**src/rtl/mips_pkg.sv**
```systemverilog
// Shared fetch-stage definitions: state encoding, default geometry, NOP and opcode constants.
package mips_pkg;

  typedef enum logic [1:0] {
    ST_BOOT  = 2'd0,
    ST_RUN   = 2'd1,
    ST_STALL = 2'd2,
    ST_HALT  = 2'd3
  } fetch_state_e;

  localparam logic [31:0] RESET_PC_DEFAULT  = 32'h0000_0000;
  localparam int          MEM_WORDS_DEFAULT = 64;
  localparam logic [31:0] NOP               = 32'h0000_0000;
  localparam logic [5:0]  OP_J              = 6'h02;
  localparam logic [5:0]  OP_BEQ            = 6'h04;

  // A PC is unfetchable when past the end of memory or not word aligned.
  function automatic logic pc_fault(input logic [31:0] pc, input logic [31:0] limit);
    return (pc >= limit) || (pc[1:0] != 2'b00);
  endfunction

endpackage

```
**src/rtl/fetch_unit_next_pc_logic.sv**
```systemverilog
// Combinational next-PC selection: jump beats branch beats sequential.
module next_pc_logic (
  input  logic [31:0] pc,
  input  logic        branch_taken,
  input  logic [31:0] branch_offset,
  input  logic        jump,
  input  logic [25:0] jump_index,
  output logic [31:0] next_pc,
  output logic [31:0] pc_plus4,
  output logic        self_jump
);

  logic [31:0] seq_s;
  logic [31:0] branch_tgt_s;
  logic [31:0] jump_tgt_s;

  assign seq_s        = pc + 32'd4;
  assign branch_tgt_s = seq_s + (branch_offset << 5'd2);
  assign jump_tgt_s   = {seq_s[31:28], jump_index, 2'b00};

  // Priority select of the next fetch address.
  always_comb begin
    next_pc = seq_s;
    if (jump) begin
      next_pc = jump_tgt_s;
    end else if (branch_taken) begin
      next_pc = branch_tgt_s;
    end else begin
      next_pc = seq_s;
    end
  end

  assign pc_plus4  = seq_s;
  assign self_jump = jump && (jump_tgt_s == pc);

endmodule

```
**src/rtl/fetch_unit.sv**
```systemverilog
// PC register and fetch-control FSM in front of instruction memory.
// Optional performance counters enabled by defining FETCH_PERF_EN.
module fetch_unit
  import mips_pkg::*;
#(
  parameter logic [31:0] RESET_PC  = RESET_PC_DEFAULT,
  parameter int          MEM_WORDS = MEM_WORDS_DEFAULT
) (
  input  logic        clk,
  input  logic        rst_n,
  input  logic        stall,
  input  logic        branch_taken,
  input  logic [31:0] branch_offset,
  input  logic        jump,
  input  logic [25:0] jump_index,
  output logic [31:0] address,
  input  logic [31:0] instruction,
  output logic [31:0] instr_out,
  output logic [31:0] pc_plus4,
  output logic        valid,
  output logic        halted,
  output logic [31:0] retired_cnt,
  output logic [31:0] stall_cnt
);

  localparam logic [31:0] PC_LIMIT = 32'(MEM_WORDS * 4);

  fetch_state_e state_r, state_nxt_s;
  logic [31:0]  pc_r, pc_nxt_s;
  logic [31:0]  next_pc_s, pc_plus4_s;
  logic         self_jump_s, fault_s, valid_s;

  next_pc_logic u_next_pc (
    .pc            (pc_r),
    .branch_taken  (branch_taken),
    .branch_offset (branch_offset),
    .jump          (jump),
    .jump_index    (jump_index),
    .next_pc       (next_pc_s),
    .pc_plus4      (pc_plus4_s),
    .self_jump     (self_jump_s)
  );

  assign fault_s = pc_fault(pc_r, PC_LIMIT);

  // Next-state, next-PC and valid decode; a bad PC outranks stall.
  always_comb begin
    state_nxt_s = state_r;
    pc_nxt_s    = pc_r;
    valid_s     = 1'b0;
    case (state_r)
      ST_BOOT: state_nxt_s = ST_RUN;
      ST_RUN: begin
        if (fault_s) begin
          state_nxt_s = ST_HALT;
        end else if (stall) begin
          state_nxt_s = ST_STALL;
        end else begin
          valid_s  = 1'b1;
          pc_nxt_s = next_pc_s;
          if (self_jump_s) begin
            state_nxt_s = ST_HALT;
          end else begin
            state_nxt_s = ST_RUN;
          end
        end
      end
      ST_STALL: begin
        if (stall) begin
          state_nxt_s = ST_STALL;
        end else begin
          state_nxt_s = ST_RUN;
        end
      end
      ST_HALT: state_nxt_s = ST_HALT;
      default: state_nxt_s = ST_BOOT;
    endcase
  end

  // State and PC registers.
  always_ff @(posedge clk or negedge rst_n) begin
    if (!rst_n) begin
      state_r <= ST_BOOT;
      pc_r    <= RESET_PC;
    end else begin
      state_r <= state_nxt_s;
      pc_r    <= pc_nxt_s;
    end
  end

  assign address   = pc_r;
  assign pc_plus4  = pc_plus4_s;
  assign valid     = valid_s;
  assign instr_out = valid_s ? instruction : NOP;
  assign halted    = (state_r == ST_HALT);

`ifdef FETCH_PERF_EN
  logic [31:0] retired_r, stall_r;

  // Free-running wrap-around event counters.
  always_ff @(posedge clk or negedge rst_n) begin
    if (!rst_n) begin
      retired_r <= 32'h0;
      stall_r   <= 32'h0;
    end else begin
      if (valid_s) begin
        retired_r <= retired_r + 32'd1;
      end else begin
        retired_r <= retired_r;
      end
      if (state_r == ST_STALL) begin
        stall_r <= stall_r + 32'd1;
      end else begin
        stall_r <= stall_r;
      end
    end
  end

  assign retired_cnt = retired_r;
  assign stall_cnt   = stall_r;
`else
  assign retired_cnt = 32'h0;
  assign stall_cnt   = 32'h0;
`endif

endmodule

```
**config.mk**
```make
export PLATFORM = asap7
export DESIGN_NAME = fetch_unit
export DESIGN_NICKNAME = d
export VERILOG_FILES = /design/src/rtl/mips_pkg.sv /design/src/rtl/fetch_unit_next_pc_logic.sv /design/src/rtl/fetch_unit.sv
export SDC_FILE = /design/constraint.sdc
export NUM_CORES = 1
export LEC_CHECK = 0
export BUFFER_PORTS_ARGS = -buffer_cell BUFx4_ASAP7_75t_R
export CORE_MARGIN = 2
export CORE_UTILIZATION = 49
export CORNER = WC
export CTS_CLUSTER_SIZE = 10
export DETAILED_ROUTE_END_ITERATION = 8
export GPL_TIMING_DRIVEN = 0
export PLACE_DENSITY = 0.81
export SYNTH_ARGS = -nofsm -noshare
export SYNTH_HDL_FRONTEND = slang
export SYNTH_SLANG_ARGS = --single-unit
```
**constraint.sdc**
```tcl
# times in ps, capacitances in fF
create_clock -name clk -period 733 [get_ports clk]
set_input_delay 36.65 -clock clk [delete_from_list [all_inputs] [get_ports clk]]
set_output_delay 36.65 -clock clk [all_outputs]
set_load 2 [all_outputs]
```
Word-level counts from Yosys, hierarchy flattened

Cells that the tools add are included.

Bits in registers: 34
Input port bits: 95
Output and inout bits: 162
Word-level logic and storage cells: 27

Add/subtract/negate cells: 2
Magnitude comparators: 1
Equal/unequal tests: 4
Multiplexer cells: 11
Bitwise logic cells: 2
Reduce and logical (&&, ||, !) cells: 5

Operators with widths:

| kind                    | number |
|---|---|
| $mux W32                | 3 |
| $add A32 B3 Y32 const B | 1 |
| $add A32 B32 Y32        | 1 |
| $eq A32 B32 Y1          | 1 |
| $ge A32 B9 Y1 const B   | 1 |
| $mux W2                 | 4 |
| $pmux W2 S4             | 1 |
| $eq A2 B2 Y1 const B    | 2 |
| $mux W1                 | 3 |
| $reduce_and A3 Y1       | 1 |
| $eq A2 B1 Y1 const B    | 1 |
| $logic_not A2 Y1        | 1 |
| $not A1 Y1              | 2 |
| $reduce_bool A2 Y1      | 1 |
| $logic_and A1 B1 Y1     | 1 |
| $logic_or A1 B1 Y1      | 1 |

Logic depth before layout (Yosys ltp)

Gate-level depths: netlist of run 1.

Word-level depth: 7
Mapped depth: 16
Gate-level depth less buffers: 15

Cells and area by module

Synthesis of run 1 repeated with hierarchy kept, for this count alone.

Cells, all modules: 872
Area, all modules: 101.039 µm²

Modules (own cells, without submodules):

| module        | times used | cells an instance | area an instance (µm²) | seq. area each (µm²) |
|---|---|---|---|---|
| next_pc_logic | 1          | 636               | 71.267                 | 0.000 |
| fetch_unit    | 1          | 236               | 29.772                 | 12.889 |

Worst setup path before layout of run 1

OpenSTA, ideal clock, no wires.

Path type: register -> register
Start: register pc_r[2] (netlist: address[2])
End: register pc_r[28] (netlist: address[28])
Library setup time: 10.9 ps
Arrival: 846.5 ps
Required time: 722.1 ps
Setup slack: -124.4 ps
Cell stages (with the launch flop): 16
Buffers on the path: 5
Clock period less this slack: 857.4 ps
Path through: DFFASRHQNx1 -> BUFx6f -> OR5x1 -> BUFx3 -> OR3x1 -> OR3x1 -> OR3x1 -> BUFx3 -> OR3x1 -> BUFx6f -> AND2x4 -> OA211x2 -> OA211x2 -> OR5x1 -> OA211x2 -> BUFx3

Cells in the longest elaborated chain, start to end: 4
Elaborated cells on any way between the ends: 8
Those cells by class: add/sub: 2; order compare: 1; mux: 2; bitwise: 1; reduce/logical: 2

RTL lines:

| item                   | RTL line                       | RTL |
|---|---|---|
| from (decl)            | fetch_unit.sv:29               | `logic [31:0] pc_r, pc_nxt_s;` |
| from (signal assigned) | fetch_unit.sv:87               | `pc_r <= pc_nxt_s;` |
| $add A32 B3 Y32        | fetch_unit_next_pc_logic.sv:17 | `assign seq_s = pc + 32'd4;` |
| net pc_plus4[27]       | fetch_unit.sv:19               | `output logic [31:0] pc_plus4,` |
| $add A32 B32 Y32       | fetch_unit_next_pc_logic.sv:18 | `assign branch_tgt_s = seq_s + (branch_offset << 5'd2);` |
| $mux W32               | fetch_unit_next_pc_logic.sv:26 | `end else if (branch_taken) begin` |
| $mux W32               | fetch_unit_next_pc_logic.sv:24 | `if (jump) begin` |

The timed path passes the listed nets, and every way through them passes these cells.
A chain may end at the register's enable or synchronous reset.

Worst setup path after layout of run 1

Start: register pc_r[2] (netlist: address[2])
End: register pc_r[30] (netlist: address[30])

Cells in the longest elaborated chain, start to end: 4
Elaborated cells on any way between the ends: 8
Those cells by class: add/sub: 2; order compare: 1; mux: 2; bitwise: 1; reduce/logical: 2

RTL lines:

| item                                                   | RTL line |
|---|---|
| $add A32 B3 Y32 or $ge A32 B9 Y1 (tied branches)       | fetch_unit_next_pc_logic.sv:17, mips_pkg.sv:19 |
| $add A32 B32 Y32 or $logic_or A1 B1 Y1 (tied branches) | fetch_unit_next_pc_logic.sv:18, mips_pkg.sv:19 |
| $mux W32 or $not A1 Y1 (tied branches)                 | n/a |
| $mux W32 or $reduce_and A3 Y1 (tied branches)          | n/a |

Several ways; a longest one is shown, not always the timed one.

==> results_dict.tcl, run 1 <==
set metrics [dict create \
    synth-xor-area-share_pct 17.3 \
    htreeDepth 2 \
    syn2layout_area_growth_pct 34.1 \
    dr.first_iter.drc_count 233 \
    synth_adder_area_share_pct 2.28 \
    die_h_um 18.2 \
    hold_viol 2 \
    drive_gt1_share_pct 56.6 \
    drv_slew 0 \
    cts_tree "done" \
    clockRootBuffer "BUFx4" \
    min_period_ps 849 \
    grt_pass1_vias 8656 \
    synth_simple_gate_area_share_pct 29.9 \
    ioPinCount 257 \
    drt_pass1_iterations 4 \
    final_common_cell "BUFx4" \
    fmax_mhz 1180 \
    finalSetupViolations 25 \
    powerDensity_nw_per_um2 1370 \
    syn_area_sq_um 98.6 \
    syn_avg_cell_area_sq_um 0.113 \
    seq_area_frac_synth_pct 12.3 \
    async_reset_ff_share_pct 100 \
    drc 0 \
    final_cell_mix "BUFx4, BUFx2, INVx1" \
    cts_buffers 5 \
    power_leakage_nw 1970 \
    synth_top_flop_cell "DFFASRHQNx1" \
    ir_worst_vdd_mv 0.784 \
    crit_type "reg2reg" \
    grt.overflow.total 0 \
    relSlewSlack_pct 44.5 \
    die_w_um 18.2 \
    rows 51 \
    cts_buffer_depth 2 \
    core-area_sq_um 194 \
    diodes 0 \
    cp.required_ps 782 \
    syn_inst 872 \
    clk_pin_slew_ps 36 \
    vias_per_cell 7.35 \
    whs_ps -0.567 \
    arrival_ps 898 \
    grt_max_degree 25 \
    hold_path_class "in2async" \
    start_util_pct 50.8 \
    yosys_warnings 1 \
    die-area_sq_um 331 \
    finalWirelength_um 3210 \
    ys_ff_latch 32 \
    path_max_fanout 6 \
    wire_per_inst_um 2.42 \
    synth_comb_area_leader "simple AND/OR/NAND/NOR gates" \
    cp-end-kind "register" \
    synth_cell_types 45 \
    synth_compound_area_share_pct 25.7 \
    post-route-util_pct 68.1 \
    worst_pin_slew_ps 178 \
    start_kind "register" \
    maxCapViolations 0 \
    num_vias 9734 \
    final.setup_skew_ps 5.62 \
    dpl.hpwl_um 2580 \
    rsz0062_at_grt "yes" \
    violations "hold timing, setup timing" \
    insertion_delay_ps 82 \
    outcome "complete, but fails checks" \
    cts_num_sinks 32 \
    period_share_pct 116 \
    grt_pass1_wl_um 4690 \
    detail-route-antenna-nets 0 \
    port_buffers 177 \
    setup_ws_ps -116 \
    globalplace.congestion 0.642 \
    final_nets 1318 \
    grt_usage_pct 11.1 \
]
==> worst paths after layout <==
path	start	end	slack, ps	cells past startpoint
min reg2reg	address[30]	address[30]	108	1
max in group asynchronous	rst_n	state_r[1]	603	4
min	rst_n	address[15]	-0.6	3
max	address[2]	address[30]	-116	13
max reg2reg	address[2]	address[30]	-116	13
min in group clk	branch_offset[28]	address[30]	4	3
==> stage by stage <==
stage | instances | total power, mW | area [sq um] | setup WS (ps) | TNS, ps
4_1_cts | 1305 | 0.176 | 130 | -105 | -1347
3_3_place_gp | 1249 | 0.138 | 124 | -136 | -1375
3_5_place_dp | 1249 | 0.139 | 124 | -140 | -1467
5_1_grt | 1324 | 0.186 | 132 | -128 | -2119
6_report | 1324 | 0.181 | 132 | -116 | -1792
2_1_floorplan | 970 | 0.111 | 103 | -106 | -857
==> sequential cells by signal (all words and copies together) (netlist names) <==
signal / count
state_r: 2
address: 30
==> final cells by class <==
| cell class | count | area [sq um] |
|---|---|---|
| buffer | 122 | 9.39 |
| clock buffer | 7 | 0.919 |
| fill | 1015 | 61.8 |
| tie | 100 | 4.37 |
| inverter | 70 | 3.08 |
| clock inverter | 1 | 0.102 |
| multi-input combinational | 644 | 75.0 |
| timing repair buffer | 246 | 24.3 |
| tap | 102 | 2.97 |
| sequential | 32 | 12.1 |
==> layer usage <==
| metal | vias up | GRT usage [%] | routed length (um) |
|---|---|---|---|
| M1 | 3579 | - | - |
| M2 | 4968 | 23.0 | 972 |
| M3 | 986 | 21.8 | 1480 |
| M4 | 192 | 5.24 | 535 |
| M5 | 7 | 3.76 | 219 |
| M6 | 2 | 0 | 2 |
| M7 | - | 0.104 | 3 |
==> report_power, final <==
group	internal, mW	switching (mW)	leakage, nW	total (mW)
clock	0.0193	0.0161	18.5	0.0354
sequential	0.0308	0.00183	74.3	0.0327
combinational	0.0604	0.0508	1880	0.113
==> critical path: stages (launching register included) <==
cell and delay [ps]:
DFFASRHQNx1 105, BUFx6f 39, OR5x1 77, BUFx6f 36
OR3x2 70, OR4x1 73, OR4x1 79, XNOR2x2 57
XOR2x2 57, AND2x2 33, AND4x1 48, AOI211x1 42
OR4x1 67, NAND3x1 28
==> synthesized netlist by cell type, drive strengths merged (5+ instances only) <==
library cell,instances,area share [%]
AO31,6,1.4
AND3,41,3.6
OA21,32,3.3
NAND2,42,3.7
DFFASRHQN,32,12
NOR2,19,1.7
OR4,16,1.7
OAI21,13,1.5
MAJ,14,1.9
OA211,36,4.3
AO221,13,1.9
OR3,39,3.5
AND4,31,3.2
NOR3,8,1.3
AOI21,9,1.1
XNOR2,69,11
AOI211,7,1.2
BUF,124,9.4
INV,70,3.1
OR5,5,0.59
OR2,21,1.9
AO21,64,5.7
AO22,5,0.67
XOR2,37,6.0
AND2,76,6.9
AND5,9,1.2
==> cell families after synthesis <==
| kind of cell | count (synthesis) |
|---|---|
| xor gates and xnor gates | 106 |
| other | 2 |
| adders and majority gates | 16 |
| AOI/OAI and AO/OA | 211 |
| buffers and inverters | 194 |
| DFF | 32 |
| and+or+nand+nor | 311 |
==> timing repair <==
item | 4_1_cts | 5_1_grt
hold endpoints to repair | 32 | 1
endpoints found under the setup margin | 24 | 46
resized for setup | 30 | 24
setup buffers | 45 | 22
hold buffers | 3 | 1
pin swaps | 50 | 57
(Power assumes the default switching activity.)
==> run 2, diff against run 1 <==
Settings changed: CORE_UTILIZATION 49 to 45, PLACE_DENSITY 0.81 to 0.76.
==> run 2 against run 1 <==
Effect of this change:
- the run still ends with hold timing, setup timing unresolved
- critical endpoint unchanged
- worst setup slack improved by 2.0 ps
- clock skew up 0.12 ps
- design area about the same
- die area grew 6.9%
- non-clock buffer count grew 4
- critical path depth grew 2
- register-to-register slack improved by 2 ps
- total power fell by 4.7%
- sequential power is essentially flat
- sequential share of layout area hardly changed
- count of clock-buffer cells in the layout unchanged
- via count shrank 2.6%
==> results_dict.tcl, run 2 (synthesis results as in run 1) <==
set metrics [dict create \
    start_kind "register" \
    grt_pass1_wl_um 4540 \
    vias_per_cell 7.11 \
    p_sw_share_pct 37.7 \
    globalplace.congestion 0.581 \
    dr_wl_m4_um 403 \
    hold_viol 7 \
    grt_max_degree 33 \
    insertion_delay_ps 79 \
    whs_ps -1.63 \
    drive_gt1_share_pct 56.8 \
    p_sw_mw 0.0651 \
    cts_tree "done" \
    relSlewSlack_pct 57.8 \
    dpl_cell_area_sq_um 124 \
    grt_usage_pct 9.97 \
    finalWirelength_um 3120 \
    internal_power_mw 0.106 \
    num_vias 9480 \
    hold_path_class "in2async" \
    crit_type "reg2reg" \
    final_cell_mix "BUFx4, BUFx2, INVx1" \
    dp_cells 1255 \
    grt.overflow.total 0 \
    p_comb_share_pct 64.3 \
    num-fill-cells 1253 \
    ir_worst_vdd_mv 0.749 \
    cp.required_ps 778 \
    worst_pin_slew_ps 135 \
    htreeDepth 2 \
    syn2layout_area_growth_pct 34.2 \
    cts_buffers 5 \
    port_buffers 177 \
    powerDensity_nw_per_um2 1300 \
    start_util_pct 45.9 \
    rr_endpoint "address[30]" \
    largest_reg_flops 30 \
    clkPwrFrac_pct 16.7 \
    cp-end-kind "register" \
    finalSetupViolations 23 \
    dr.first_iter.drc_count 230 \
    detail-route-antenna-nets 0 \
    violations "hold timing, setup timing" \
    diodes 0 \
    final.setup_skew_ps 5.74 \
    power_leakage_nw 1980 \
    arrival_ps 892 \
    final_nets 1322 \
    maxCapViolations 0 \
    rsz0062_at_grt "yes" \
    rows 54 \
    die_w_um 18.8 \
    regToRegSetupSlack_ps -114 \
    final_common_cell "BUFx4" \
    die-area_sq_um 354 \
    cts_buffer_depth 2 \
    fin_cells 1333 \
    path_max_fanout 6 \
    worst_r2r_path_depth 15 \
    grt_pass1_vias 8299 \
    fmax_mhz 1180 \
    wire_per_inst_um 2.34 \
    core-area_sq_um 215 \
    r2r-start "address[2]" \
    period_share_pct 116 \
    drc 0 \
    ioPinCount 257 \
    outcome "complete, but fails checks" \
    clockRootBuffer "BUFx4" \
    die_h_um 18.8 \
    cts_num_sinks 32 \
    min_period_ps 847 \
    clk_pin_slew_ps 33 \
    wl_m2_um 1060 \
    power_frac_seq_pct 18.9 \
    final_area_sq_um 132 \
    drv_slew 0 \
    drt_pass1_iterations 4 \
    wl_m3_um 1430 \
    setup_ws_ps -114 \
    dpl.hpwl_um 2590 \
]
==> run 2: power groups by stage <==
| stage | logic, mW | registers (mW) | clock network, mW |
|---|---|---|---|
| after floorplan | 0.0780 | 0.0331 | 0 |
| after global placement | 0.105 | 0.0334 | 0 |
| after detailed placement | 0.105 | 0.0335 | 0 |
| after CTS | 0.107 | 0.0327 | 0.0286 |
| after global routing | 0.116 | 0.0328 | 0.0300 |
| final | 0.111 | 0.0327 | 0.0289 |
==> run 2: worst max path at each step <==
| stage | startpoint | to | slack [ps] | cells after the start |
|---|---|---|---|---|
| after CTS | address[3] | address[28] | -113 | 15 |
| after global routing | address[2] | address[30] | -128 | 15 |
| after detailed placement | address[3] | address[30] | -148 | 13 |
| after global placement | address[3] | address[30] | -147 | 13 |
| final | address[2] | address[30] | -114 | 15 |
| after floorplan | address[2] | address[28] | -106 | 15 |
==> run 2: layout make-up <==
cell class | count | area (sq um) | share of cell area [%]
Tap cell | 108 | 3.15 | 2.38
Tie cell | 100 | 4.37 | 3.30
Inverter | 70 | 3.08 | 2.32
Timing Repair Buffer | 251 | 24.4 | 18.4
Buffer | 121 | 9.43 | 7.13
Clock buffer | 7 | 0.787 | 0.595
Multi-Input combinational cell | 644 | 75.1 | 56.7
Sequential cell | 32 | 12.1 | 9.16
==> run 2: metrics by stage <==
stage          power (mW)  worst slack [ps]  utilization (%)  hold slack, ps  setup TNS, ps
2_1_floorplan       0.111              -106                -            8.40           -857
3_3_place_gp        0.138              -147             57.9            67.9          -1512
3_5_place_dp        0.139              -148             57.9            67.3          -1556
4_1_cts             0.168              -113             59.8           0.664          -1284
5_1_grt             0.179              -128             61.6            3.17          -1869
6_report            0.173              -114             61.6           -1.63          -1503
==> run 2: metal layers <==
| layer | global-route usage (%) | part of all wire, % |
|---|---|---|
| M7 | 0 | 0 |
| M4 | 3.36 | 13 |
| M6 | 0 | 0 |
| M3 | 19.4 | 46 |
| M2 | 22.5 | 34 |
| M5 | 3.47 | 7.3 |
==> run 2: repair_timing <==
| action | CTS | global route |
|---|---|---|
| resized for setup | 23 | 33 |
| pin swaps | 24 | 41 |
| hold buffers | 1 | 0 |
| setup endpoints to repair | 25 | 26 |
| endpoints found under the hold margin | 32 | 0 |
| setup buffers | 32 | 40 |
| cloned | 0 | 1 |
==> run 2: critical path, stage by stage (launching register included) <==
cell	delay, ps
DFFASRHQNx1	103
BUFx6f	38
OR5x1	67
BUFx6f	36
OR3x2	62
OR3x1	71
BUFx6f	42
OR3x1	60
OA211x2	70
OA211x2	61
OA222x2	48
OA21x2	37
AOI211x1	35
BUFx3	40
NAND2x2	13
NAND3x1	24
==> run 3, diff against run 2 <==
Settings changed: ABC_AREA set to 1, CORE_UTILIZATION 45 to 48, CTS_BUF_LIST set to BUFx16f_ASAP7_75t_R, PLACE_DENSITY 0.76 to 0.8.
==> run 3 against run 2 <==
Effect of this change:
- the flow now finishes without violations
- cell count is 1.1% lower
- register-to-register slack better by 130 ps
- non-clock buffer count is 64 lower
- worst setup slack better by 130 ps
- worst hold slack better by 3.6 ps
- first-iteration DRC count is 49% lower
- count of clock-buffer cells in the layout is 2 lower
- clock skew is 2.4 ps lower
- core utilization is 3.8 points higher
- sequential power is 5% lower
- critical path type is now reg2out
==> results_dict.tcl, run 3 <==
set metrics [dict create \
    synth_top_area_share_pct 12.7 \
    largest_reg_flops 30 \
    htreeDepth 2 \
    vias_per_cell 6.34 \
    grt_max_degree 33 \
    rows 51 \
    cts_buffers 5 \
    rsz0062_at_grt "yes" \
    final_common_cell "BUFx4" \
    synth_cell_types 45 \
    cp_common_cell "AND4x1" \
    syn_area_sq_um 95.7 \
    power_leakage_nw 1780 \
    detail-route-antenna-nets 0 \
    regArea_sq_um 12.1 \
    grt_usage_pct 10.1 \
    hold_viol 0 \
    dr.first_iter.drc_count 118 \
    ir_worst_vdd_mv 1.19 \
    clockRootBuffer "BUFx16f" \
    power_mw 0.150 \
    use_m3_pct 20.5 \
    cp-end-kind "output port" \
    cp_top_family "simple AND/OR/NAND/NOR gates" \
    insertion_delay_ps 56 \
    syn2layout_area_growth_pct 32.0 \
    syn_inst 906 \
    m2_usage_pct 22.4 \
    fin_setup_tns_ps 0 \
    drv_slew 0 \
    path_max_fanout 10 \
    wire_per_inst_um 2.17 \
    drc 0 \
    die_h_um 18.1 \
    drt_pass1_iterations 4 \
    cts_buffer_depth 2 \
    cp_cell_sequence "AND4x1 -> AND5x1 -> AND4x1 -> NAND2x1 -> OR3x1 -> INVx1 -> BUFx3 -> AND2x2 -> BUFx4" \
    start_kind "register" \
    die_w_um 18.1 \
    synthTopCellsByCount "INVx1, BUFx2, NAND2x1" \
    clk_pin_slew_ps 14 \
    yosys-top-cells-area "DFFASRHQNx1, OAI21x1, XOR2x2" \
    maxCapViolations 0 \
    cp_slowest_stage_delay_ps 118 \
    cp.required_ps 696 \
    min_period_ps 714 \
    arrival_ps 677 \
    yosys_warnings 1 \
    globalplace.congestion 0.577 \
    grt_pass1_wl_um 4220 \
    grt_pass1_vias 7662 \
    powerDensity_nw_per_um2 1180 \
    period_share_pct 97.3 \
    yosysTopAreaCell "DFFASRHQNx1" \
    diodes 0 \
    cts_tree "done" \
    start_util_pct 49.5 \
    core-area_sq_um 193 \
    final_nets 1314 \
    worst_pin_slew_ps 139 \
    num-fill-cells 1130 \
    dpl.hpwl_um 2550 \
    slowest_stage "DFFASRHQNx1" \
    fmax_mhz 1400 \
    rr_endpoint "address[27]" \
    regToRegSetupSlack_ps 21 \
    drive_gt1_share_pct 43.5 \
    final.setup_skew_ps 3.30 \
    ys_ff_latch 32 \
    die-area_sq_um 328 \
    multi_input_area_sq_um 69.9 \
    busiest_layer "M2" \
    seq_area_frac_synth_pct 12.7 \
    cp.buffers_inverters 3 \
    use_m4_pct 3.62 \
    synth_top_flop_cell "DFFASRHQNx1" \
    worst_r2r_path_depth 17 \
    relSlewSlack_pct 56.7 \
    worst-path-stages 9 \
    r2r-start "address[12]" \
    crit_type "reg2out" \
    port_buffers 185 \
    num_vias 8366 \
    ioPinCount 257 \
    cts_num_sinks 32 \
    finalSetupViolations 0 \
    grt.overflow.total 0 \
    outcome "completed" \
    final_cell_mix "BUFx4, INVx1, BUFx2" \
    synth.most_common_cell "INVx1" \
    syn_avg_cell_area_sq_um 0.106 \
    async_reset_ff_share_pct 100 \
    hold_path_class "in2async" \
    post-route-util_pct 65.4 \
    cp-startpoint "address[30]" \
    finalWirelength_um 2860 \
    crit_end "instr_out[0]" \
]
==> run 3: changes by cell type after synthesis, sizes merged, moves of 22 or more <==
cell	change
AND3	-32
AND4	-22
AOI21	+46
BUF	-22
INV	+87
NAND2	+61
NOR2	+77
OA211	-31
OAI21	+66
OR3	-37
XNOR2	-54
==> run 3: worst min path at each step <==
stage                      from     endpoint  slack [ps]  cells after the start
after floorplan           rst_n  address[10]           8                      0
after global placement    rst_n  address[30]          67                      1
after detailed placement  rst_n  address[30]          67                      1
after CTS                 rst_n  address[30]           5                      1
after global routing      rst_n  address[30]           4                      1
final                     rst_n  address[30]           2                      1
==> run 3: report_power, final <==
part | total (mW) | internal [mW] | switching (mW)
logic | 0.0640 | 0.0291 | 0.0332
clock network | 0.0546 | 0.0371 | 0.0175
registers | 0.0311 | 0.0310 | 0.00000000000000000379
total | 0.150 | 0.0972 | 0.0507
==> run 3: metrics by stage <==
stage               instances  hold slack, ps  setup slack, ps  cell area (sq um)
floorplan                1004            8.40             43.2                100
global route             1319            3.75            -3.91                126
finish                   1319            1.97             19.4                126
global placement         1291            67.2            -16.5                122
CTS                      1303            5.45             1.28                124
detailed placement       1291            66.9            -20.7                122
==> run 3: cells by family (layout without fill, tap and decap cells) <==
family,Yosys count,after routing,share of synthesized area (%)
adders and majority gates,7,7,1.11
DFF,32,32,12.7
and+or+nand+nor,317,317,33.6
other,2,100,0.0914
xor gates and xnor gates,66,66,11.1
AOI/OAI and AO/OA,223,223,26.0
buffers and inverters,259,472,15.5
==> run 3: worst reg2reg max path: stages (launching register included) <==
cell	delay, ps
DFFASRHQNx1	77
BUFx2	47
NOR2x1	36
NAND2x1	44
NOR3x2	55
BUFx3	43
XOR2x2	47
XOR2x2	68
NAND2x1	30
OAI21x1	41
NAND2x1	25
NAND2x1	28
NAND2x1	21
NAND2x1	22
OAI21x1	17
NAND2x1	31
AOI21x1	24
OAI21x1	22
==> run 3: what timing repair did <==
action | CTS | global route
hold buffers | 0 | 0
resized for setup | 4 | 15
pin swaps | 0 | 16
setup buffers | 5 | 16
setup endpoints to repair | 14 | 13
==> run 3: final cells by class <==
type,count,share of cell area (%)
multi-input combinational,613,55.3
timing repair buffer,206,16.2
sequential,32,9.60
buffer,102,6.17
inverter,157,5.58
tie,100,3.46
tap,102,2.35
clock buffer,5,1.27
clock inverter,2,0.0807
==> run 3: routing by layer <==
metal | vias up | routed length [um]
M2 | 4361 | 989
M5 | 0 | 134
M3 | 594 | 1340
M7 | - | 0
M6 | 0 | 0
M4 | 124 | 396
M1 | 3287 | -
